===== config.mk =====
export PLATFORM = ihp-sg13g2
export DESIGN_NAME = sobel_accel_pipe_flat
export DESIGN_NICKNAME = d
export VERILOG_FILES = /design/src/rtl/sobel_accel_pipe_if.sv /design/src/rtl/sobel_accel_pipe.sv /design/src/flat_wrapper.sv
export SDC_FILE = /design/constraint.sdc
export NUM_CORES = 2
export LEC_CHECK = 0
export BUFFER_PORTS_ARGS = -buffer_cell sg13g2_buf_2
export CORE_UTILIZATION = 55
export CTS_CLUSTER_SIZE = 5
export DETAILED_ROUTE_END_ITERATION = 6
export HOLD_SLACK_MARGIN = 0.06
export PLACE_DENSITY = 0.87
export SLEW_MARGIN = 20
export SYNTH_ARGS = -nofsm -noshare
export SYNTH_HDL_FRONTEND = slang
export SYNTH_SLANG_ARGS = --single-unit

===== constraint.sdc =====
create_clock -name clk -period 4.11 [get_ports clk]
set_clock_uncertainty 0.15 [all_clocks]
set_input_delay 0.6165 -clock clk [delete_from_list [all_inputs] [get_ports clk]]
set_output_delay 0.6165 -clock clk [all_outputs]
set_load 0.02 [all_outputs]

===== src/rtl/sobel_accel_pipe_if.sv =====
// rtl/sobel_accel_pipe_if.sv - valid/ready input and output bundle of the pipelined Sobel accelerator
interface sobel_accel_pipe_if #(
    parameter int NUM_CORES = 8,
    parameter int PIX_W     = 8
);
    logic                              in_valid;
    logic                              in_ready;
    logic [(NUM_CORES+2)*PIX_W-1:0]    in_row1;
    logic [(NUM_CORES+2)*PIX_W-1:0]    in_row2;
    logic [(NUM_CORES+2)*PIX_W-1:0]    in_row3;
    logic [1:0]                        in_mode;
    logic [PIX_W-1:0]                  in_thresh;
    logic                              out_valid;
    logic                              out_ready;
    logic [NUM_CORES*PIX_W-1:0]        out_data;

    // Source of input beats and sink of results (row-register block / write path side)
    modport master (
        output in_valid, in_row1, in_row2, in_row3, in_mode, in_thresh, out_ready,
        input  in_ready, out_valid, out_data
    );

    // The accelerator itself
    modport slave (
        input  in_valid, in_row1, in_row2, in_row3, in_mode, in_thresh, out_ready,
        output in_ready, out_valid, out_data
    );
endinterface


===== src/rtl/sobel_accel_pipe.sv =====
// rtl/sobel_accel_pipe.sv - two-stage pipelined NUM_CORES-wide Sobel engine with sum/max/threshold modes
module sobel_accel_pipe #(
    parameter int NUM_CORES = 8,
    parameter int PIX_W     = 8
) (
    input  logic                clk,
    input  logic                rst_n,
    sobel_accel_pipe_if.slave   bus,
    output logic [31:0]         beat_count
);
    localparam int ROW_W = (NUM_CORES + 2) * PIX_W;
    // Signed working width: 4*(2^PIX_W-1) plus sign fits in PIX_W+4 bits
    localparam int SW    = PIX_W + 4;
    localparam logic [PIX_W-1:0] MAX = '1;

    // Zero-extend pixel k of a row into the signed working width
    function automatic logic signed [SW-1:0] px(input logic [ROW_W-1:0] row, input int k);
        return $signed({{(SW-PIX_W){1'b0}}, row[k*PIX_W +: PIX_W]});
    endfunction

    // |v| clipped to the pixel range
    function automatic logic [PIX_W-1:0] abs_sat(input logic signed [SW-1:0] v);
        logic [SW-1:0] m;
        m = (v < 0) ? $unsigned(-v) : $unsigned(v);
        return (m > {{(SW-PIX_W){1'b0}}, MAX}) ? MAX : m[PIX_W-1:0];
    endfunction

    // Horizontal-edge gradient: top row minus bottom row, [1 2 1] weighted
    function automatic logic signed [SW-1:0] grad_x(input logic [ROW_W-1:0] r1,
                                                    input logic [ROW_W-1:0] r3, input int c);
        return (px(r1, c+2) + (px(r1, c+1) <<< 1) + px(r1, c))
             - (px(r3, c+2) + (px(r3, c+1) <<< 1) + px(r3, c));
    endfunction

    // Vertical-edge gradient: right column minus left column, [1 2 1] weighted
    function automatic logic signed [SW-1:0] grad_y(input logic [ROW_W-1:0] r1,
                                                    input logic [ROW_W-1:0] r2,
                                                    input logic [ROW_W-1:0] r3, input int c);
        return (px(r1, c+2) + (px(r2, c+2) <<< 1) + px(r3, c+2))
             - (px(r1, c)   + (px(r2, c)   <<< 1) + px(r3, c));
    endfunction

    logic                                s1_en;
    logic                                s2_en;

    logic                                s1_valid_q;
    logic [NUM_CORES-1:0][PIX_W-1:0]     gxs_d;
    logic [NUM_CORES-1:0][PIX_W-1:0]     gys_d;
    logic [NUM_CORES-1:0][PIX_W-1:0]     gxs_q;
    logic [NUM_CORES-1:0][PIX_W-1:0]     gys_q;
    logic [1:0]                          mode_q;
    logic [PIX_W-1:0]                    thresh_q;

    logic                                out_valid_q;
    logic [NUM_CORES*PIX_W-1:0]          out_data_d;
    logic [NUM_CORES*PIX_W-1:0]          out_data_q;

    logic [31:0]                         beat_count_d;
    logic [31:0]                         beat_count_q;

    // A stage may load when it is empty or its contents move on this cycle
    assign s2_en        = !out_valid_q || bus.out_ready;
    assign s1_en        = !s1_valid_q || s2_en;
    assign bus.in_ready = s1_en;
    assign bus.out_valid = out_valid_q;
    assign bus.out_data  = out_data_q;
    assign beat_count    = beat_count_q;

    // Stage 1 datapath: saturated gradient magnitudes for every core
    always_comb begin
        gxs_d = '0;
        gys_d = '0;
        for (int c = 0; c < NUM_CORES; c++) begin
            gxs_d[c] = abs_sat(grad_x(bus.in_row1, bus.in_row3, c));
            gys_d[c] = abs_sat(grad_y(bus.in_row1, bus.in_row2, bus.in_row3, c));
        end
    end

    // Stage 1 register: magnitudes plus the mode/threshold that travel with this beat
    always_ff @(posedge clk or negedge rst_n) begin
        if (!rst_n) begin
            s1_valid_q <= 1'b0;
            gxs_q      <= '0;
            gys_q      <= '0;
            mode_q     <= '0;
            thresh_q   <= '0;
        end else if (s1_en) begin
            s1_valid_q <= bus.in_valid;
            gxs_q      <= gxs_d;
            gys_q      <= gys_d;
            mode_q     <= bus.in_mode;
            thresh_q   <= bus.in_thresh;
        end
    end

    // Stage 2 datapath: combine magnitudes according to the beat's mode (3 falls back to sum)
    always_comb begin
        out_data_d = '0;
        for (int c = 0; c < NUM_CORES; c++) begin
            logic [PIX_W:0]   sum;
            logic [PIX_W-1:0] sat_sum;
            logic [PIX_W-1:0] lane;
            sum     = {1'b0, gxs_q[c]} + {1'b0, gys_q[c]};
            sat_sum = sum[PIX_W] ? MAX : sum[PIX_W-1:0];
            case (mode_q)
                2'd1:    lane = (gxs_q[c] > gys_q[c]) ? gxs_q[c] : gys_q[c];
                2'd2:    lane = (sat_sum >= thresh_q) ? MAX : '0;
                default: lane = sat_sum;
            endcase
            out_data_d[c*PIX_W +: PIX_W] = lane;
        end
    end

    // Stage 2 register: holds the result steady while downstream stalls
    always_ff @(posedge clk or negedge rst_n) begin
        if (!rst_n) begin
            out_valid_q <= 1'b0;
            out_data_q  <= '0;
        end else if (s2_en) begin
            out_valid_q <= s1_valid_q;
            out_data_q  <= out_data_d;
        end
    end

    // Completed output handshakes, wrapping naturally at 2^32
    always_comb begin
        beat_count_d = beat_count_q;
        if (out_valid_q && bus.out_ready) begin
            beat_count_d = beat_count_q + 32'd1;
        end
    end

    // Output beat counter register
    always_ff @(posedge clk or negedge rst_n) begin
        if (!rst_n) begin
            beat_count_q <= '0;
        end else begin
            beat_count_q <= beat_count_d;
        end
    end
endmodule


===== src/flat_wrapper.sv =====
// flat-port wrapper written by rule: the top's interface ports become plain ports
module sobel_accel_pipe_flat 
#(
    parameter int NUM_CORES = 8,
    parameter int PIX_W     = 8
)
  (clk, rst_n, beat_count, bus_in_valid, bus_in_row1, bus_in_row2, bus_in_row3, bus_in_mode, bus_in_thresh, bus_out_ready, bus_in_ready, bus_out_valid, bus_out_data);
  sobel_accel_pipe_if #(.NUM_CORES(NUM_CORES), .PIX_W(PIX_W)) bus_i ();
  input  logic clk;
  input  logic rst_n;
  output logic [31:0] beat_count;
  input wire logic [$bits(bus_i.in_valid)-1:0] bus_in_valid;
  input wire logic [$bits(bus_i.in_row1)-1:0] bus_in_row1;
  input wire logic [$bits(bus_i.in_row2)-1:0] bus_in_row2;
  input wire logic [$bits(bus_i.in_row3)-1:0] bus_in_row3;
  input wire logic [$bits(bus_i.in_mode)-1:0] bus_in_mode;
  input wire logic [$bits(bus_i.in_thresh)-1:0] bus_in_thresh;
  input wire logic [$bits(bus_i.out_ready)-1:0] bus_out_ready;
  output wire logic [$bits(bus_i.in_ready)-1:0] bus_in_ready;
  output wire logic [$bits(bus_i.out_valid)-1:0] bus_out_valid;
  output wire logic [$bits(bus_i.out_data)-1:0] bus_out_data;
  assign bus_i.in_valid = bus_in_valid;
  assign bus_i.in_row1 = bus_in_row1;
  assign bus_i.in_row2 = bus_in_row2;
  assign bus_i.in_row3 = bus_in_row3;
  assign bus_i.in_mode = bus_in_mode;
  assign bus_i.in_thresh = bus_in_thresh;
  assign bus_i.out_ready = bus_out_ready;
  assign bus_in_ready = bus_i.in_ready;
  assign bus_out_valid = bus_i.out_valid;
  assign bus_out_data = bus_i.out_data;
  sobel_accel_pipe #(.NUM_CORES(NUM_CORES), .PIX_W(PIX_W)) u_core (.clk(clk), .rst_n(rst_n), .bus(bus_i), .beat_count(beat_count));
endmodule

Word level (Yosys, flattened, before mapping)
Cells that the tools add are included.

Bits in registers: 236. Output and inout port bits: 98. Logic and storage cells: 234.

Add/subtract/negate cells: 93. Magnitude comparators: 48. Equal/unequal tests: 2. Multiplexer cells: 64. Reductions and logical operators: 5.

Operators with widths (count): 8-bit 2-to-1 mux (40); 12-bit by 9-bit adder with 12-bit output (26); 8-bit by 9-bit adder with 10-bit output (26); 12-bit by 8-bit greater-than comparator with 1-bit output, second input constant (16); 12-bit by 1-bit less-than comparator with 1-bit output, second input constant (16); 12-bit 2-to-1 mux (16); 12-bit negation (16); 12-bit subtractor (16); 8-bit one-hot mux with 2 select lines (8); 8-bit by 8-bit adder with 9-bit output (8); 8-bit greater-or-equal comparator (8); 8-bit greater-than comparator (8); 32-bit by 1-bit adder with 32-bit output, second input constant (1); 2-bit by 1-bit == test with 1-bit output, second input constant (1); 2-bit == test, second input constant (1); 1-bit logical NOT (2); 1-bit logical OR (2); 1-bit logical AND (1).

Logic depth before layout (Yosys ltp)
Depth after elaboration: 7. Mapped depth: 32. Gate-level depth less buffers: 18.

Worst setup path before layout
OpenSTA, ideal clock, no wires.

Path type: input to register. From: in bus_in_row1[16]. To: reg u_core.gys_q[5] (netlist bit). Setup time: 127 ps. Arrival: 3619 ps. Slack: 215 ps. Cell stages on the path: 28. Path through: buf_2 > and2_1 > buf_4 > o21ai_1 > buf_4 > mux2_1 > or4_1 > buf_4 > xnor2_1 > buf_4 > nand3_1 > buf_1 > nand3_1 > a21o_1 > buf_4 > nand2_1 > a221oi_1 > buf_2 > nor3_2 > or4_1 > a21o_1 > a221oi_1 > buf_8 > and2_2 > buf_8 > mux2_1 > xor2_1 > a22oi_1.

Cells in the longest elaborated chain, start to end: 7.

RTL lines: start, declared (RTL line flat_wrapper.sv:13) `input wire logic [$bits(bus_i.in_row1)-1:0] bus_in_row1;`; 8-bit by 9-bit adder with 10-bit output (*) (RTL line sobel_accel_pipe.sv:39) `return (px(r1, c+2) + (px(r2, c+2) <<< 1) + px(r3, c+2))`; 12-bit by 9-bit adder with 12-bit output (*) (RTL line sobel_accel_pipe.sv:39); 12-bit subtractor (*) (RTL line sobel_accel_pipe.sv:40) `- (px(r1, c) + (px(r2, c) <<< 1) + px(r3, c));`; 12-bit negation or 12-bit by 1-bit less-than comparator with 1-bit output (tied branches) (RTL line sobel_accel_pipe.sv:24) `m = (v < 0) ? $unsigned(-v) : $unsigned(v);`; 12-bit 2-to-1 mux (*) (RTL line sobel_accel_pipe.sv:24); 12-bit by 8-bit greater-than comparator with 1-bit output (RTL line sobel_accel_pipe.sv:25) `return (m > {{(SW-PIX_W){1'b0}}, MAX}) ? MAX : m[PIX_W-1:0];`; 8-bit 2-to-1 mux (*) (RTL line sobel_accel_pipe.sv:25); end signal, assigned (RTL line sobel_accel_pipe.sv:90) `gys_q <= gys_d;`; end, declared (RTL line sobel_accel_pipe.sv:50) `logic [NUM_CORES-1:0][PIX_W-1:0] gys_q;`.

Every way passes the cells marked *; elsewhere a longest branch is shown, timed or not. A chain may end at the register's enable or synchronous reset.

Final worst setup path
From: in bus_in_row1[18]. To: reg u_core.gys_q[4] (netlist bit).

The elaborated chain is that of the path after synthesis.

==> results.cfg <==
[power_and_ir_drop]
finalPower_mw = 23.40
max-vdd-ir-drop_mv = 9.926
switching_share_pct = 47.01
p_int_mw = 12.39
p_comb_share_pct = 68.5
pwr-share-clk_pct = 12.3
p_per_area_nw_per_um2 = 254.3
switchingPower_mw = 11.00
power.static_leakage_nw = 5102
seqPwrFrac_pct = 19.1

[layout]
antenna_cells = 0
layout.nets = 8348
syn_to_final_growth_pct = -0.2772
final_common_cell = xnor2_1
fillCellCount = 9339
mostFrequentLayoutCells = xnor2_1, nand2_1, buf_1, o21ai_1, nor2_1
layout-drive-gt1-share_pct = 6.857

[yosys]
synth-seq-cells = 236
synth_seq_area_share_pct = 12.53
syn_avg_cell_area_um2 = 11.26
synth_fp_nets = 8446
yosysWarnings = 1
synth_cells = 8192
synth.distinct_cells = 40
syn-cell-area_um2 = 92280

[grt]
grt_pass1_wl_um = 352600
grt-ovfl-total = 0
antenna_found_initial = 0
grt_pass1_vias = 52200
grt_max_degree = 9
grtUsageTotal_pct = 14.71

[routing]
drt_iter0_markers = 5401
final_antenna_net_count = 0
vias = 57080
dr.pass1.iters = 5
vias_per_cell = 7.052
wl_per_cell_um = 29.22
route.detailed.drc = 0
routed_wl_um = 236500

[setup_path]
cp_max_fo = 8
r2r_slack_ns = 0.75
cp_common_cell = buf_2
r2r-end = u_core.bus.out_data[7]$_DFFE_PN0P_
critPathArrivalTime_ns = 4.00
critPathLaunchType = input pin
cp-end-kind = flop
crit_type = input pin to flop
crit_slowest_cell = or4_1
critPathLaunch = bus_in_row1[18]
crit_required_ns = 4.10
r2r-start = u_core.gxs_q[0]$_DFFE_PN0P_
reg2reg_depth = 19
max_stage_delay_ns = 0.23
crit_chain = buf_2 -> buf_2 -> xnor2_1 -> buf_1 -> xnor2_1 -> xnor2_1 -> nor2_1 -> nor2_1 -> o21ai_1 -> a21o_1 -> nand2_1 -> a221oi_1 -> buf_2 -> nor3_2 -> or4_1 -> a21o_1 -> a221oi_1 -> buf_2 -> and2_2 -> a221oi_1 -> nor2_2 -> a22oi_1

[status]
status = complete, no violations

[sta]
drv_fanout = 0
slew-limit-headroom_pct = 83.14
tightestPinTransition_ns = 0.4227
fin_ws_ns = 0.1032
fmax_mhz = 249.6
hold_viol = 0
fin_crit_sh_pct = 97.49
setup_viol = 0
layout_min_cycle_time_ns = 4.007
maxSlewViolCount = 0

[floorplan]
fp.dieW_um = 444.6
n_tap_cell = 0
io_pins = 352
core_um2 = 165400
initial_core_util_pct = 55.79
rows = 107
die_area_um2 = 197700
fp.dieH_um = 444.6

[place]
routabilityCongestion = 0.6000
place_ws_ns = -0.2097
hpwl_um = 198400
port_buffers = 351

[clocking]
cts_tree = built
htreeDepth = 3
cts.sinks = 236
clock-root-buffer = buf_16
clk_pin_slew_ns = 0.02
cts_made_buffers = 57
clkLatencyLatePin_ns = 0.28
cts_buffer_depth = 3

[worst_hold_path]
hold_start = u_core.bus.out_data[23]$_DFFE_PN0P_
worst_hold_path_type = flop to flop
hold_depth = 2
hold_path_end = u_core.bus.out_data[23]$_DFFE_PN0P_

[flow_run]
maxCapViolCount = 0
-- stage by stage --
stage | utilization (%) | cells | TNS, ns | hold WS (ns) | instance area [um2]
global placement | 53.75 | 7981 | -0.7832 | 0.1188 | 88900
floorplan | - | 8192 | 0 | 0.1228 | 92280
CTS | 55.33 | 8040 | 0 | 0.1341 | 91520
detailed placement | 53.75 | 7981 | -3.993 | 0.1234 | 88900
finish | 55.63 | 8094 | 0 | 0.1311 | 92020
global route | 55.63 | 8094 | -0.1974 | 0.1396 | 92020
-- kinds of logic (layout without fill, tap and decap cells) --
kind of cell | Yosys count | after routing | share of synthesized area (%)
AND/OR/NAND/NOR | 3027 | 3027 | 28.94
multiplexers | 144 | 144 | 2.853
XOR/XNOR | 1167 | 1167 | 18.36
flip-flops | 236 | 236 | 12.53
AO/OA/AOI/OAI | 1966 | 1966 | 22.13
buffers and inverters | 1652 | 1554 | 15.19
-- synthesized netlist by cell type --
cell	number	share of area [%]
buf_2	289	2.8
dlygate4sd2_1	1	0.016
nand2b_1	144	1.4
dfrbpq_1	236	13
buf_4	139	2.2
or3_1	77	1.1
nor3_2	9	0.16
inv_1	368	2.2
nor3_1	223	2.2
nand3b_1	43	0.59
buf_16	5	0.25
nor2_1	613	4.8
or4_1	18	0.28
buf_8	59	1.5
mux2_1	143	2.8
and2_2	1	0.012
nand2_2	3	0.035
and2_1	157	1.5
nor2_2	16	0.19
xnor2_1	863	14
mux4_1	1	0.041
a21oi_2	23	0.36
and3_1	93	1.3
o21ai_1	686	6.7
nand3_1	317	3.1
a21o_1	260	3.6
or2_1	142	1.4
nor4_1	95	1.1
or2_2	1	0.012
and4_1	51	0.80
buf_1	787	6.2
nand4_1	135	1.6
inv_2	4	0.031
nand2_1	781	6.1
a22oi_1	285	3.4
nor4_2	8	0.19
a21oi_1	527	5.2
a221oi_1	185	2.9
xor2_1	304	4.8
nor2b_1	100	0.98
-- how the worst max path moves through the flow --
stage,depth (start not counted),to
3_5_place_dp,22,u_core.gxs_q[23]$_DFFE_PN0P_
6_report,22,u_core.gys_q[4]$_DFFE_PN0P_
5_1_grt,21,u_core.gys_q[14]$_DFFE_PN0P_
3_3_place_gp,22,u_core.gxs_q[23]$_DFFE_PN0P_
4_1_cts,22,u_core.gxs_q[23]$_DFFE_PN0P_
2_1_floorplan,28,u_core.gys_q[5]$_DFFE_PN0P_
-- worst max-delay path, delay by kind of cell --
kind / cells / cell delay [ns]
compound gates: 7 / 1.10
buf+inv: 5 / 0.81
xor+xnor: 3 / 0.55
simple gates: 7 / 0.94
-- power by group through the flow --
stage	logic [mW]	registers (mW)	clock network, mW
after global routing	17.3	4.54	2.97
after global placement	14.7	4.43	0
after CTS	15.5	4.46	2.89
final	16.0	4.48	2.88
after detailed placement	15.3	4.46	0
after floorplan	12.9	4.27	0
-- layer usage --
metal,wire length [um],up-vias,track usage [%]
Metal5,1337,-,0.1293
Metal4,27760,111,2.060
Metal3,108000,3824,24.56
Metal2,99440,25840,32.92
Metal1,-,27300,-
-- registers in the layout, indices dropped and copies added (netlist names) --
register              cells
u_core.bus.out_data      64
u_core.mode_q             2
u_core.beat_count        32
u_core.gys_q             64
u_core.gxs_q             64
u_core.bus.out_valid      1
u_core.thresh_q           8
u_core.s1_valid_q         1
-- area by class of cell --
type / count / area (um2) / area share (%)
timing repair buffer: 1123 / 9079 / 9.866
multi-input combinational: 6304 / 66740 / 72.52
sequential: 236 / 11560 / 12.56
inverter: 372 / 2032 / 2.208
clock inverter: 1 / 5.443 / 0.005915
clock buffer: 58 / 2609 / 2.835
-- what timing repair did --
| action | in CTS | in global routing |
|---|---|---|
| gates resized for setup | 0 | 7 |
| setup buffers | 0 | 55 |
| setup endpoints to repair | 0 | 83 |
| hold buffers | 0 | 0 |
Note: power is estimated with default switching activity, not from simulation.
